**src/rtl/ones_count_engine_if.sv**
```systemverilog
// Word-in / count-out handshake bundle for the population-count engine.
// The master drives words and accepts results; the slave is the engine.
interface ones_count_engine_if #(
  parameter int DATA_W = 32,
  parameter int CNT_W  = $clog2(DATA_W + 1)
);
  logic              in_valid;
  logic              in_ready;
  logic [DATA_W-1:0] in_data;
  logic              out_valid;
  logic              out_ready;
  logic [CNT_W-1:0]  out_count;
  logic              out_zero;

  modport master (
    output in_valid, in_data, out_ready,
    input  in_ready, out_valid, out_count, out_zero
  );

  modport slave (
    input  in_valid, in_data, out_ready,
    output in_ready, out_valid, out_count, out_zero
  );
endinterface

```
**src/rtl/ones_count_engine.sv**
```systemverilog
// Multi-cycle popcount: CHUNK_W bits per clock, valid/ready on both sides,
// plus running counts of completed words and all-zero words.
//
// state | meaning
// IDLE  | waiting for a word, in_ready=1
// COUNT | summing one chunk per clock from the shift register
// DONE  | result presented, waiting for out_ready
module ones_count_engine #(
  parameter int DATA_W  = 32,
  parameter int CHUNK_W = 8,
  parameter int CNT_W   = $clog2(DATA_W + 1)
) (
  input  logic                 clk,
  input  logic                 rst,
  ones_count_engine_if.slave   bus,
  input  logic                 stat_clr,
  output logic [15:0]          words_done,
  output logic [15:0]          zero_words
);

  localparam int N_CHUNKS = DATA_W / CHUNK_W;
  localparam int CC_W     = (N_CHUNKS > 1) ? $clog2(N_CHUNKS) : 1;

  typedef enum logic [1:0] {
    IDLE  = 2'd0,
    COUNT = 2'd1,
    DONE  = 2'd2
  } state_t;

  state_t            state_q, state_d;
  logic [DATA_W-1:0] shift_q, shift_d;
  logic [CNT_W-1:0]  acc_q, acc_d;
  logic [CC_W-1:0]   chunk_q, chunk_d;
  logic [CNT_W-1:0]  count_q, count_d;
  logic              zero_q, zero_d;
  logic [15:0]       words_done_q, words_done_d;
  logic [15:0]       zero_words_q, zero_words_d;

  logic [CNT_W-1:0]  chunk_pop;
  logic [CNT_W-1:0]  acc_sum;
  logic              accept;
  logic              handshake;
  logic              last_chunk;

  always_ff @(posedge clk or negedge rst) begin
    if (!rst) begin
      state_q <= IDLE;
    end else begin
      state_q <= state_d;
    end
  end

  always_comb begin
    state_d = state_q;
    case (state_q)
      IDLE:    if (bus.in_valid) state_d = COUNT;
      COUNT:   if (last_chunk)   state_d = DONE;
      DONE:    if (bus.out_ready) state_d = IDLE;
      default: state_d = IDLE;
    endcase
  end

  always_comb begin
    bus.in_ready  = (state_q == IDLE);
    bus.out_valid = (state_q == DONE);
    bus.out_count = count_q;
    bus.out_zero  = zero_q;
  end

  assign accept     = (state_q == IDLE) && bus.in_valid;
  assign handshake  = (state_q == DONE) && bus.out_ready;
  assign last_chunk = (chunk_q == '0);

  always_comb begin
    chunk_pop = '0;
    for (int i = 0; i < CHUNK_W; i++) begin
      chunk_pop = chunk_pop + CNT_W'(shift_q[i]);
    end
  end

  assign acc_sum = acc_q + chunk_pop;

  always_comb begin
    shift_d = shift_q;
    acc_d   = acc_q;
    chunk_d = chunk_q;
    count_d = count_q;
    zero_d  = zero_q;
    if (accept) begin
      shift_d = bus.in_data;
      acc_d   = '0;
      chunk_d = CC_W'(N_CHUNKS - 1);
    end else if (state_q == COUNT) begin
      acc_d   = acc_sum;
      shift_d = shift_q >> CHUNK_W;
      if (last_chunk) begin
        count_d = acc_sum;
        zero_d  = (acc_sum == '0);
      end else begin
        chunk_d = chunk_q - CC_W'(1);
      end
    end
  end

  // Clear takes priority over a coincident handshake.
  always_comb begin
    words_done_d = words_done_q;
    zero_words_d = zero_words_q;
    if (stat_clr) begin
      words_done_d = '0;
      zero_words_d = '0;
    end else if (handshake) begin
      words_done_d = words_done_q + 16'd1;
      if (zero_q && (zero_words_q != 16'hFFFF)) begin
        zero_words_d = zero_words_q + 16'd1;
      end
    end
  end

  always_ff @(posedge clk or negedge rst) begin
    if (!rst) begin
      shift_q      <= '0;
      acc_q        <= '0;
      chunk_q      <= '0;
      count_q      <= '0;
      zero_q       <= 1'b0;
      words_done_q <= '0;
      zero_words_q <= '0;
    end else begin
      shift_q      <= shift_d;
      acc_q        <= acc_d;
      chunk_q      <= chunk_d;
      count_q      <= count_d;
      zero_q       <= zero_d;
      words_done_q <= words_done_d;
      zero_words_q <= zero_words_d;
    end
  end

  assign words_done = words_done_q;
  assign zero_words = zero_words_q;

endmodule
```
**src/flat_wrapper.sv**
```systemverilog
// flat-port wrapper written by rule: the top's interface ports become plain ports
module ones_count_engine_flat 
#(
  parameter int DATA_W  = 32,
  parameter int CHUNK_W = 8,
  parameter int CNT_W   = $clog2(DATA_W + 1)
)
  (clk, rst, stat_clr, words_done, zero_words, bus_in_valid, bus_in_data, bus_out_ready, bus_in_ready, bus_out_valid, bus_out_count, bus_out_zero);
  ones_count_engine_if #(.DATA_W(DATA_W), .CNT_W(CNT_W)) bus_i ();
  input  logic clk;
  input  logic rst;
  input  logic stat_clr;
  output logic [15:0] words_done;
  output logic [15:0] zero_words;
  input wire logic [$bits(bus_i.in_valid)-1:0] bus_in_valid;
  input wire logic [$bits(bus_i.in_data)-1:0] bus_in_data;
  input wire logic [$bits(bus_i.out_ready)-1:0] bus_out_ready;
  output wire logic [$bits(bus_i.in_ready)-1:0] bus_in_ready;
  output wire logic [$bits(bus_i.out_valid)-1:0] bus_out_valid;
  output wire logic [$bits(bus_i.out_count)-1:0] bus_out_count;
  output wire logic [$bits(bus_i.out_zero)-1:0] bus_out_zero;
  assign bus_i.in_valid = bus_in_valid;
  assign bus_i.in_data = bus_in_data;
  assign bus_i.out_ready = bus_out_ready;
  assign bus_in_ready = bus_i.in_ready;
  assign bus_out_valid = bus_i.out_valid;
  assign bus_out_count = bus_i.out_count;
  assign bus_out_zero = bus_i.out_zero;
  ones_count_engine #(.DATA_W(DATA_W), .CHUNK_W(CHUNK_W), .CNT_W(CNT_W)) u_core (.clk(clk), .rst(rst), .bus(bus_i), .stat_clr(stat_clr), .words_done(words_done), .zero_words(zero_words));
endmodule
```
**config.mk**
```make
export PLATFORM = ihp-sg13g2
export DESIGN_NAME = ones_count_engine_flat
export DESIGN_NICKNAME = d
export VERILOG_FILES = /design/src/rtl/ones_count_engine_if.sv /design/src/rtl/ones_count_engine.sv /design/src/flat_wrapper.sv
export SDC_FILE = /design/constraint.sdc
export NUM_CORES = 1
export LEC_CHECK = 0
export BUFFER_PORTS_ARGS = -buffer_cell sg13g2_buf_2
export CAP_MARGIN = 20
export CORE_UTILIZATION = 60
export DETAILED_ROUTE_END_ITERATION = 7
export PLACE_DENSITY = 0.87
export SYNTH_ARGS = -nofsm -noshare
export SYNTH_HDL_FRONTEND = slang
export SYNTH_SLANG_ARGS = --single-unit
```
**constraint.sdc**
```tcl
create_clock -name clk -period 3.92 [get_ports clk]
set_clock_uncertainty 0.2 [all_clocks]
set_input_delay 0.588 -clock clk [delete_from_list [all_inputs] [get_ports clk]]
set_output_delay 0.588 -clock clk [all_outputs]
set_load 0.005 [all_outputs]
```
==> results.tsv, run 1 <==
stage	metric	value	unit
worst_setup_path	r2r startpoint	u_core.shift_q[0]	
cts	CTS H-tree depth	4	
min_path	worst hold endpoint	u_core.bus.out_count[4]	
cts	clock sinks	81	
cells_and_area	final instance area	8415	sq um
worst_setup_path	Worst R2R End	u_core.bus.out_count[5]	
routing	ANT nets after route	0	
yosys	Area contributors post-synth	dfrbpq_1 (56%), nand2_1 (9.0%), nor2_1 (4.8%)	
worst_setup_path	worst-path fanout max	7	
cts	cts repair resizes	0	
cells_and_area	# diodes	0	
global_route	global-route usage over all layers	0.08589	
placement	Final Wtd Congestion	0.4954	
min_path	Hold Crit Start	u_core.bus.out_count[4]	
worst_setup_path	Critical path buffers and inverters	0	
die	# Taps	0	
worst_setup_path	r2r setup slk	1800	ps
sta	Tcrit/Tclk final	0.5415	
sta	worst rel slew slack	0.8624	
power_and_ir_drop	Tot Pwr	3.065	mW
power_and_ir_drop	internal power	2.166	mW
sta	TNS Setup	0	ps
yosys	gate count of the mapped netlist	419	
min_path	worst hold path class	flop to flop	
sta	RSZ-0062 raised after global routing	no	
routing	DR DRC count	0	
die	Die Width	144.0	um
cts	CTS Buffer Depth	2	
global_route	initial antenna violation count	0	
worst_setup_path	Critical Path Start Type	flop	
routing	WL final	12540	um
cts	clock slew at reported path FFs	30	ps
sta	Final Hold Vio Count	0	
yosys	sequential-to-total area share from yosys stat	0.5570	
yosys	mapped cell area	7125	sq um
sta	Achievable Freq	471.1	MHz
worst_setup_path	FF-to-FF path depth	10	
cells_and_area	fraction of layout cells with a size suffix above 1	0.1820	
flow_run	Max-cap violations	0	
routing	DRT iter0 DRCs	222	
sta	number of slew-limit violations in the final report	0	
outcome	failing checks	fanout limit	
power_and_ir_drop	Peak VDD IR	6.172	mV
power_and_ir_drop	power share of the sequential group	0.511	
die	CORE AREA	11480	sq um
worst_setup_path	WP data required	3930	ps
die	Starting Density	0.6206	
yosys	synth cell count leaders	nand2_1 (88), dfrbpq_1 (81), nor2_1 (47)	
worst_setup_path	Data arrival, critical path	2130	ps
power_and_ir_drop	power per cell area	364.2	nW/um^2
yosys	Mean Syn Cell Area	17.01	sq um
worst_setup_path	highest-delay cell along the critical path	a221oi_1	
cells_and_area	Area Growth Syn to Fin	18.11	%
placement	placed cells	512	
yosys	Net Count, Synth	456	
worst_setup_path	CP max stage delay	270	ps
cts	CTS tree	done	
cts	CTS root buf	buf_4	
yosys	top-count cell post-synth	nand2_1	
die	full die area	20730	sq um
yosys	Post-synth top flop	dfrbpq_1	
global_route	grt ovf	0	
routing	DR pass1 iterations	4	
die	I/O pins	78	
worst_setup_path	Crit Path Category	flop to flop	
routing	Metal3 wire length	4788	um
global_route	vias in the first global route	3247	
global_route	Metal2 Resource Use GR	0.2420	
routing	total number of vias	3169	
worst_setup_path	CP Capture Type	flop	
yosys	Synth Warn #	1	
die	Die Y	144.0	um
routing	wire length on Metal4	267	um
global_route	Metal4 Track Usage GR	0.0009048	
cts	Post-CTS Setup Inserts	0	
cts	Worst-Skew Late Latency	330	ps
power_and_ir_drop	Logic pwr share	0.315	
routing	WL Metal2	7486	um
global_route	largest net degree at the start of global routing	17	
cells_and_area	fin nets	568	
power_and_ir_drop	NetSw	898.7	uW
yosys	Synth area leader	dfrbpq_1	
routing	Via density	5.825	
cts	Hold Buf Count CTS	0	
placement	Cell Area, Placed	7942	sq um
worst_setup_path	CP cell instances	xor2_1 -> xnor2_1 -> xnor2_1 -> nor2_1 -> nor2b_1 -> a221oi_1 -> o21ai_1 -> nand3_1 -> xor2_1 -> o21ai_1	
sta	Worst Max-Slew Pin Slew	345.1	ps
sta	Setup violations, final	0	
sta	Final min period	2123	ps
power_and_ir_drop	Net Sw Frac	0.2932	
global_route	first-pass GRT wire length	20070	um
global_route	grt peak-use layer	Metal2	
cells_and_area	Fill cells	520	
power_and_ir_drop	Clk pwr share	0.174	
min_path	Hold Path Stages	2	
outcome	outcome	finished with violations	
routing	drt wl/cell	23.06	um
yosys	Seq cells post-synth	81	
placement	HPWL after DPL	9762	um
global_route	routing usage on Metal3	0.1157	
sta	max-fanout violation count	1	
cts	Num CTS Buffers	17	
power_and_ir_drop	Leak Pwr	242.3	nW
yosys	area share of the largest cell type after synthesis	0.5570	
cells_and_area	non-filler cells, final	544	
placement	I/O Buffers	77	
worst_setup_path	Crit path max-delay family	XOR/XNOR gates	
die	row cnt	28	
yosys	synth unique cells	29	
-- cells in the final DEF, fill, tap and decap left out, types with 13 or more instances in the layout --
cell / instances
buf_2: 78
inv_1: 22
buf_8: 16
nand2_1: 88
nor2_1: 47
and2_1: 13
dfrbpq_1: 81
buf_1: 33
xor2_1: 21
a22oi_1: 26
xnor2_1: 23
o21ai_1: 24
-- stage by stage --
stage / worst slack [ps] / util / hold WS [ps]
after floorplan: 1797 / - / 67.03
after global placement: 1644 / 0.6917 / 72.50
after detailed placement: 1499 / 0.6917 / 81.29
after CTS: 1816 / 0.7329 / 90.73
after global routing: 1626 / 0.7329 / 99.46
final: 1797 / 0.7329 / 88.66
-- worst register-to-register path, delay by kind of cell (launching register included) --
family | cells | stage delay [ps]
XOR/XNOR | 4 | 670
AO/OA/AOI/OAI | 3 | 580
AND/OR/NAND/NOR | 3 | 300
flip-flops | 1 | 250
-- registers in the layout, indices dropped and copies added, names as in the netlist --
signal	cells
u_core.shift_q	32
u_core.zero_words	16
u_core.words_done	16
u_core.state_q	2
u_core.bus.out_count	6
u_core.bus.out_zero	1
u_core.chunk_q	2
u_core.acc_q	6
-- area by class of cell --
type | instances | area, sq um | area share
sequential | 81 | 3968 | 0.4715
multi-input combinational | 313 | 2988 | 0.3551
timing repair buffer | 111 | 947.1 | 0.1125
clock buffer | 17 | 391.9 | 0.04657
clock inverter | 15 | 81.65 | 0.009702
inverter | 7 | 38.10 | 0.004528
-- kinds of logic (layout without fill, tap and decap cells) --
family          count (synthesis)  count (layout)  synth area share
simple gates                  200             200            0.2267
mux                             3               3          0.007640
xor+xnor                       44              44           0.08965
compound gates                 66              66           0.09537
flops                          81              81            0.5570
buf+inv                        25             150           0.02369
-- power groups by stage --
stage | combinational [mW] | sequential, mW | clock [mW]
2_1_floorplan | 0.725 | 1.55 | 0
3_3_place_gp | 0.905 | 1.57 | 0
3_5_place_dp | 0.949 | 1.58 | 0
4_1_cts | 0.959 | 1.57 | 0.542
5_1_grt | 1.08 | 1.59 | 0.578
6_report | 0.965 | 1.57 | 0.533
-- per-layer routing --
metal | vias to the layer above | part of all wire
Metal3 | 50 | 0.38
Metal2 | 1410 | 0.60
Metal4 | 0 | 0.021
Metal1 | 1709 | -
Metal5 | - | 0
-- how the worst max path moves through the flow --
stage	slack (ps)	cells after the start	startpoint	endpoint
after global placement	1640	11	bus_out_ready	u_core.words_done[15]
after CTS	1820	10	u_core.shift_q[0]	u_core.bus.out_count[5]
after detailed placement	1500	11	bus_out_ready	u_core.words_done[15]
after floorplan	1800	10	bus_out_ready	u_core.words_done[15]
after global routing	1630	10	u_core.shift_q[1]	u_core.bus.out_count[5]
final	1800	10	u_core.shift_q[0]	u_core.bus.out_count[5]
Note: power is estimated with default switching activity, not from simulation.
==> inputs of run 2 (changes only) <==
--- a/config.mk
+++ b/config.mk
@@ -7,9 +7,9 @@
 export LEC_CHECK = 0
 export BUFFER_PORTS_ARGS = -buffer_cell sg13g2_buf_2
 export CAP_MARGIN = 20
-export CORE_UTILIZATION = 60
+export CORE_UTILIZATION = 50
 export DETAILED_ROUTE_END_ITERATION = 7
-export PLACE_DENSITY = 0.87
+export PLACE_DENSITY = 0.77
 export SYNTH_ARGS = -nofsm -noshare
 export SYNTH_HDL_FRONTEND = slang
 export SYNTH_SLANG_ARGS = --single-unit
==> constraint.sdc (replaced) <==
create_clock -name clk -period 1.9 [get_ports clk]
set_clock_uncertainty 0.2 [all_clocks]
set_input_delay 0.285 -clock clk [delete_from_list [all_inputs] [get_ports clk]]
set_output_delay 0.285 -clock clk [all_outputs]
set_load 0.005 [all_outputs]
==> results.tsv, run 2 (synthesis results as in run 1) <==
stage	metric	value	unit	change
outcome	outcome	finished with violations		
outcome	failing checks	fanout limit		
cts	clock sinks	81		unchanged
global_route	global-route usage over all layers	0.07897		-0.006922
global_route	grt ovf	0		unchanged
min_path	Hold Crit Start	bus_out_ready		
cts	CTS root buf	buf_4		
cells_and_area	most flop-heavy register	u_core.shift_q		
power_and_ir_drop	Leak Pwr	355.4	nW	+47%
sta	Setup violations, final	0		unchanged
worst_setup_path	Worst R2R End	u_core.bus.out_count[4]		
power_and_ir_drop	Tot Pwr	6.916	mW	+130%
worst_setup_path	r2r startpoint	u_core.shift_q[1]		
sta	Tcrit/Tclk final	0.9980		+0.4565
cells_and_area	most frequent cells in the layout	nand2_1 (86), buf_2 (83), dfrbpq_1 (77), buf_1 (64), nor2_1 (46)		
routing	wire length on Metal4	491	um	+84%
sta	Achievable Freq	527.4	MHz	+12%
worst_setup_path	Data arrival, critical path	1900	ps	-230 ps
cts	clock slew at reported path FFs	30	ps	about the same
worst_setup_path	worst-path fanout max	5		-2
die	row cnt	31		+11%
worst_setup_path	r2r setup slk	4	ps	-1790 ps
routing	Via density	5.808		-0.30%
min_path	worst hold path class	input pin to flop		
cts	CTS H-tree depth	4		unchanged
sta	Worst Max-Slew Pin Slew	330.5	ps	-14.67 ps
worst_setup_path	FF-to-FF path depth	12		+2
routing	DR DRC count	0		unchanged
die	Die Width	154.4	um	+7.2%
cells_and_area	commonest non-fill, non-tap cell in the layout	nand2_1		
die	CORE AREA	13950	sq um	+21%
worst_setup_path	CP max stage delay	210	ps	-60 ps
routing	DR pass1 iterations	5		+1
cells_and_area	# diodes	0		unchanged
cells_and_area	fin nets	638		+12%
global_route	largest net degree at the start of global routing	17		unchanged
cells_and_area	post-layout util	0.6656		-0.06735
die	Die Y	154.4	um	+7.2%
placement	Final Wtd Congestion	0.4998		+0.89%
sta	RSZ-0062 raised after global routing	yes		
cts	CTS Buffer Depth	2		unchanged
global_route	Metal4 Track Usage GR	0		-0.0009048
sta	number of slew-limit violations in the final report	0		unchanged
placement	HPWL after DPL	9904	um	+1.5%
die	full die area	23830	sq um	+15%
min_path	worst hold endpoint	u_core.words_done[3]		
cts	CTS tree	done		
die	I/O pins	78		unchanged
die	# Taps	0		unchanged
global_route	routing usage on Metal3	0.1077		-0.007943
cells_and_area	Area Growth Syn to Fin	30.30	%	
worst_setup_path	Critical Path Most Common Cell	o21ai_1		
sta	max-fanout violation count	1		unchanged
power_and_ir_drop	Peak VDD IR	12.93	mV	+110%
cts	Num CTS Buffers	17		unchanged
worst_setup_path	Crit Path Category	flop to flop		
routing	DRT iter0 DRCs	209		-5.9%
sta	worst rel slew slack	0.8682		+0.005851
die	Starting Density	0.5108		-0.1098
global_route	initial antenna violation count	0		unchanged
sta	Final min period	1896	ps	-226.5 ps
worst_setup_path	highest-delay cell along the critical path	dfrbpq_2		
routing	WL Metal2	7990	um	+6.7%
cells_and_area	max reg flops	32		unchanged
global_route	Metal2 Resource Use GR	0.2219		-0.02008
flow_run	Max-cap violations	0		unchanged
placement	I/O Buffers	77		unchanged
cts	Worst-Skew Late Latency	330	ps	about the same
sta	final setup margin	3.762	ps	-1793 ps
sta	Final Hold Vio Count	0		unchanged
min_path	Hold Path Stages	5		+3
routing	total number of vias	3566		+13%
power_and_ir_drop	power per cell area	744.9	nW/um^2	+100%
placement	pre-CTS setup slack	-30.89	ps	-1529 ps
global_route	grt peak-use layer	Metal2		
global_route	first-pass GRT wire length	21930	um	+9.3%
cells_and_area	fraction of layout cells with a size suffix above 1	0.1889		+0.006940
worst_setup_path	Critical Path Start Type	flop		
routing	Metal3 wire length	5249	um	+9.6%
worst_setup_path	CP Capture Type	flop		
routing	ANT nets after route	0		unchanged
global_route	vias in the first global route	3555		+9.5%
routing	WL final	13730	um	+9.5%
routing	drt wl/cell	22.36	um	-3.0%
worst_setup_path	CP cell instances	buf_2 -> nand4_1 -> o21ai_1 -> or3_1 -> and3_2 -> o21ai_1 -> a221oi_1 -> buf_2 -> o21ai_1 -> and2_2 -> xnor2_1 -> o21ai_1		
worst_setup_path	WP data required	1910	ps	-2020 ps
==> run 2: worst max-delay path by stage <==
stage	start	to
2_1_floorplan	u_core.shift_q[0]	u_core.bus.out_count[4]
3_3_place_gp	u_core.shift_q[0]	u_core.bus.out_count[5]
3_5_place_dp	u_core.shift_q[0]	u_core.acc_q[3]
4_1_cts	u_core.shift_q[0]	u_core.bus.out_count[5]
5_1_grt	u_core.shift_q[1]	u_core.acc_q[5]
6_report	u_core.shift_q[1]	u_core.bus.out_count[4]
==> run 2: area by class of cell <==
type / count / area [sq um]
fill: 666 / 4665
clock buffer: 17 / 391.9
multi-input combinational: 313 / 3025
clock inverter: 15 / 81.65
sequential: 81 / 3975
timing repair buffer: 181 / 1773
inverter: 7 / 38.10
==> run 2: layer usage <==
layer | vias to the layer above | share of wire
Metal3 | 94 | 0.38
Metal1 | 1854 | -
Metal2 | 1618 | 0.58
Metal5 | - | 0
Metal4 | 0 | 0.036
==> run 2: timing repair <==
item | CTS | global route
pin swaps | 1 | 14
setup buffers | 3 | 12
hold buffers | 34 | 0
endpoints found under the hold margin | 36 | 0
gates resized for setup | 1 | 17
endpoints found under the setup margin | 6 | 12
==> run 2: where the power goes <==
part	internal [mW]	switching (mW)
sequential	3.01	0.221
clock	0.658	0.468
combinational	1.18	1.38
total	4.85	2.07
==> run 2: critical path, delay by kind of cell, from the launching register on <==
family                 cells  cell delay (ps)
AND/OR/NAND/NOR            4              550
AO/OA/AOI/OAI              5              490
buffers and inverters      2              230
flip-flops                 1              210
XOR/XNOR                   1               90
==> run 2: through the flow <==
step	TNS (ps)	std cells	area, sq um	hold slack (ps)
finish	0	614	9284	63.81
global route	-803.5	614	9284	61.40
CTS	0	602	9145	55.50
detailed placement	-86.69	533	8092	75.96
global placement	0	533	8092	75.72
floorplan	0	419	7125	67.03
==> inputs of run 3 (changes only) <==
--- a/config.mk
+++ b/config.mk
@@ -7,6 +7,7 @@
 export LEC_CHECK = 0
 export BUFFER_PORTS_ARGS = -buffer_cell sg13g2_buf_2
 export CAP_MARGIN = 20
+export CORE_ASPECT_RATIO = 0.75
 export CORE_UTILIZATION = 50
 export DETAILED_ROUTE_END_ITERATION = 7
 export PLACE_DENSITY = 0.77
==> results.tsv, run 3 (synthesis results as in run 1) <==
stage	metric	value	unit	change
cts	CTS tree	done		
worst_setup_path	r2r setup slk	-100	ps	-100 ps
sta	RSZ-0062 raised after global routing	yes		
routing	Via density	5.713		-1.6%
global_route	grt ovf	0		unchanged
die	Die Y	138.4	um	-10%
cts	CTS H-tree depth	4		unchanged
cts	CTS Buffer Depth	2		unchanged
worst_setup_path	Critical Path Start Type	flop		
sta	Setup violations, final	9		+9
cells_and_area	Area Growth Syn to Fin	30.07	%	
worst_setup_path	WP data required	1910	ps	about the same
flow_run	Max-cap violations	0		unchanged
placement	I/O Buffers	77		unchanged
die	Die Width	172.8	um	+12%
placement	Final Wtd Congestion	0.4880		-2.4%
worst_setup_path	FF-to-FF path depth	12		unchanged
worst_setup_path	Crit path max-delay family	compound AO/OA/AOI/OAI gates		
sta	max-fanout violation count	1		unchanged
cells_and_area	most frequent cells in the layout	nand2_1 (86), buf_2 (86), dfrbpq_1 (77), buf_1 (52), nor2_1 (43)		
routing	wire length on Metal4	231	um	-53%
cells_and_area	fin nets	630		-1.3%
placement	HPWL after DPL	9935	um	+0.31%
cells_and_area	max reg flops	32		unchanged
global_route	initial antenna violation count	0		unchanged
outcome	outcome	finished with violations		
routing	DR DRC count	0		unchanged
cells_and_area	most flop-heavy register	u_core.shift_q		
routing	drt wl/cell	22.98	um	+2.7%
outcome	failing checks	fanout limit, setup timing		
power_and_ir_drop	Leak Pwr	323.2	nW	-9.1%
global_route	global-route usage over all layers	0.07964		+0.0006774
cells_and_area	# diodes	0		unchanged
sta	number of slew-limit violations in the final report	0		unchanged
worst_setup_path	worst-path fanout max	6		+1
worst_setup_path	r2r startpoint	u_core.shift_q[1]		
power_and_ir_drop	Peak VDD IR	9.730	mV	-25%
worst_setup_path	Crit Path Category	flop to flop		
worst_setup_path	Critical Path Most Common Cell	o21ai_1		
sta	final setup margin	-101.1	ps	-104.9 ps
sta	WHS	77.62	ps	+13.81 ps
global_route	largest net degree at the start of global routing	17		unchanged
worst_setup_path	Data arrival, critical path	2010	ps	+110 ps
global_route	first-pass GRT wire length	22330	um	+1.8%
placement	placed cells	523		-1.9%
routing	total number of vias	3462		-2.9%
sta	Achievable Freq	499.7	MHz	-5.2%
cts	clock sinks	81		unchanged
die	I/O pins	78		unchanged
cells_and_area	Fill cells	666		unchanged
min_path	Hold Path Stages	5		unchanged
sta	Tcrit/Tclk final	1.053		+0.05519
cells_and_area	non-filler cells, final	606		-1.3%
min_path	Hold Crit Start	bus_out_ready		
power_and_ir_drop	power per cell area	754.5	nW/um^2	+1.3%
die	# Taps	0		unchanged
die	CORE AREA	13490	sq um	-3.3%
worst_setup_path	CP cell instances	buf_1 -> and2_1 -> o21ai_1 -> o21ai_1 -> and3_2 -> o21ai_1 -> a221oi_1 -> buf_1 -> buf_2 -> xnor2_1 -> or4_1 -> o21ai_1		
sta	worst rel slew slack	0.8593		-0.008895
cells_and_area	fraction of layout cells with a size suffix above 1	0.2063		+0.01735
sta	Final Hold Vio Count	0		unchanged
cts	clock slew at reported path FFs	30	ps	about the same
min_path	worst hold path class	input pin to flop		
routing	DRT iter0 DRCs	266		+27%
sta	Worst Max-Slew Pin Slew	352.8	ps	+22.30 ps
worst_setup_path	CP Capture Type	flop		
worst_setup_path	highest-delay cell along the critical path	a221oi_1		
cts	Num CTS Buffers	17		unchanged
min_path	worst hold endpoint	u_core.words_done[3]		
worst_setup_path	Critical path buffers and inverters	3		+1
routing	ANT nets after route	0		unchanged
die	full die area	23920	sq um	+0.36%
global_route	vias in the first global route	3619		+1.8%
cts	CTS root buf	buf_4		
routing	DR pass1 iterations	4		-1
routing	WL Metal2	8187	um	+2.5%
routing	WL final	13920	um	+1.4%
worst_setup_path	CP max stage delay	220	ps	about the same
die	row cnt	26		-16%
worst_setup_path	Worst R2R End	u_core.bus.out_zero		
sta	Final min period	2001	ps	+104.9 ps
die	Starting Density	0.5281		+0.01731
cts	Worst-Skew Late Latency	330	ps	about the same
routing	Metal3 wire length	5504	um	+4.9%
-- run 3: changes by cell type in the layout (fill, tap and decap cells not counted) --
cell / before / now
a21oi_1: 7 / 4
buf_1: 64 / 52
nor2_2: 1 / 4
buf_2: 83 / 86
a21oi_2: 3 / 6
dlygate4sd3_1: 34 / 35
nor2_1: 46 / 43
-- run 3: power breakdown --
group	total [mW]	internal, mW	switching, mW
clock network	1.12	0.658	0.460
logic	2.62	1.20	1.43
registers	3.25	3.01	0.240
total	6.99	4.86	2.13
-- run 3: repair_timing --
| item | in CTS | in global routing |
|---|---|---|
| pin swaps | 8 | 16 |
| resized for setup | 9 | 13 |
| endpoints found under the setup margin | 7 | 13 |
| hold buffers | 35 | 0 |
| hold endpoints to repair | 42 | 0 |
| setup buffers | 5 | 12 |
-- run 3: worst max-delay path by stage --
stage	start	cells after the start	endpoint	slack, ps
4_1_cts	u_core.shift_q[0]	11	u_core.bus.out_zero	-10
3_5_place_dp	u_core.shift_q[1]	10	u_core.acc_q[5]	-120
6_report	u_core.shift_q[1]	12	u_core.bus.out_zero	-100
5_1_grt	u_core.shift_q[1]	12	u_core.bus.out_zero	-220
2_1_floorplan	u_core.shift_q[0]	10	u_core.bus.out_count[4]	80
3_3_place_gp	u_core.shift_q[1]	10	u_core.bus.out_count[4]	-20
-- run 3: final cells by class --
type,instances,area (sq um),area share
clock buffer,17,391.9,0.04229
clock inverter,15,81.65,0.008810
inverter,7,38.10,0.004111
multi-input combinational,313,3052,0.3293
sequential,81,3975,0.4289
timing repair buffer,173,1729,0.1866
-- run 3: worst reg2reg max path, stage delays in order, from the launching register on --
cell and delay, ps:
dfrbpq_2 210, buf_1 90, and2_1 90, o21ai_1 70, o21ai_1 150, and3_2 190, o21ai_1 70, a221oi_1 220
buf_1 130, buf_2 90, xnor2_1 90, or4_1 210, o21ai_1 90
-- run 3: per-layer routing --
layer / up-vias / share of wire / GRT usage
Metal1: 1824 / - / -
Metal4: 0 / 0.017 / 0
Metal3: 58 / 0.40 / 0.1110
Metal5: - / 0 / 0
Metal2: 1580 / 0.59 / 0.2218
-- run 3: per-stage QoR --
stage / cell area [sq um] / TNS [ps] / total power, mW / utilization / setup slack (ps)
floorplan: 7125 / 0 / 4.690 / - / 76.69
global placement: 8023 / -39.83 / 5.263 / 0.5947 / -21.65
detailed placement: 8023 / -649.5 / 5.346 / 0.5947 / -115.4
CTS: 9137 / -11.72 / 6.666 / 0.6772 / -11.72
global route: 9268 / -1737 / 7.433 / 0.6869 / -219.0
finish: 9268 / -516.5 / 6.993 / 0.6869 / -101.1
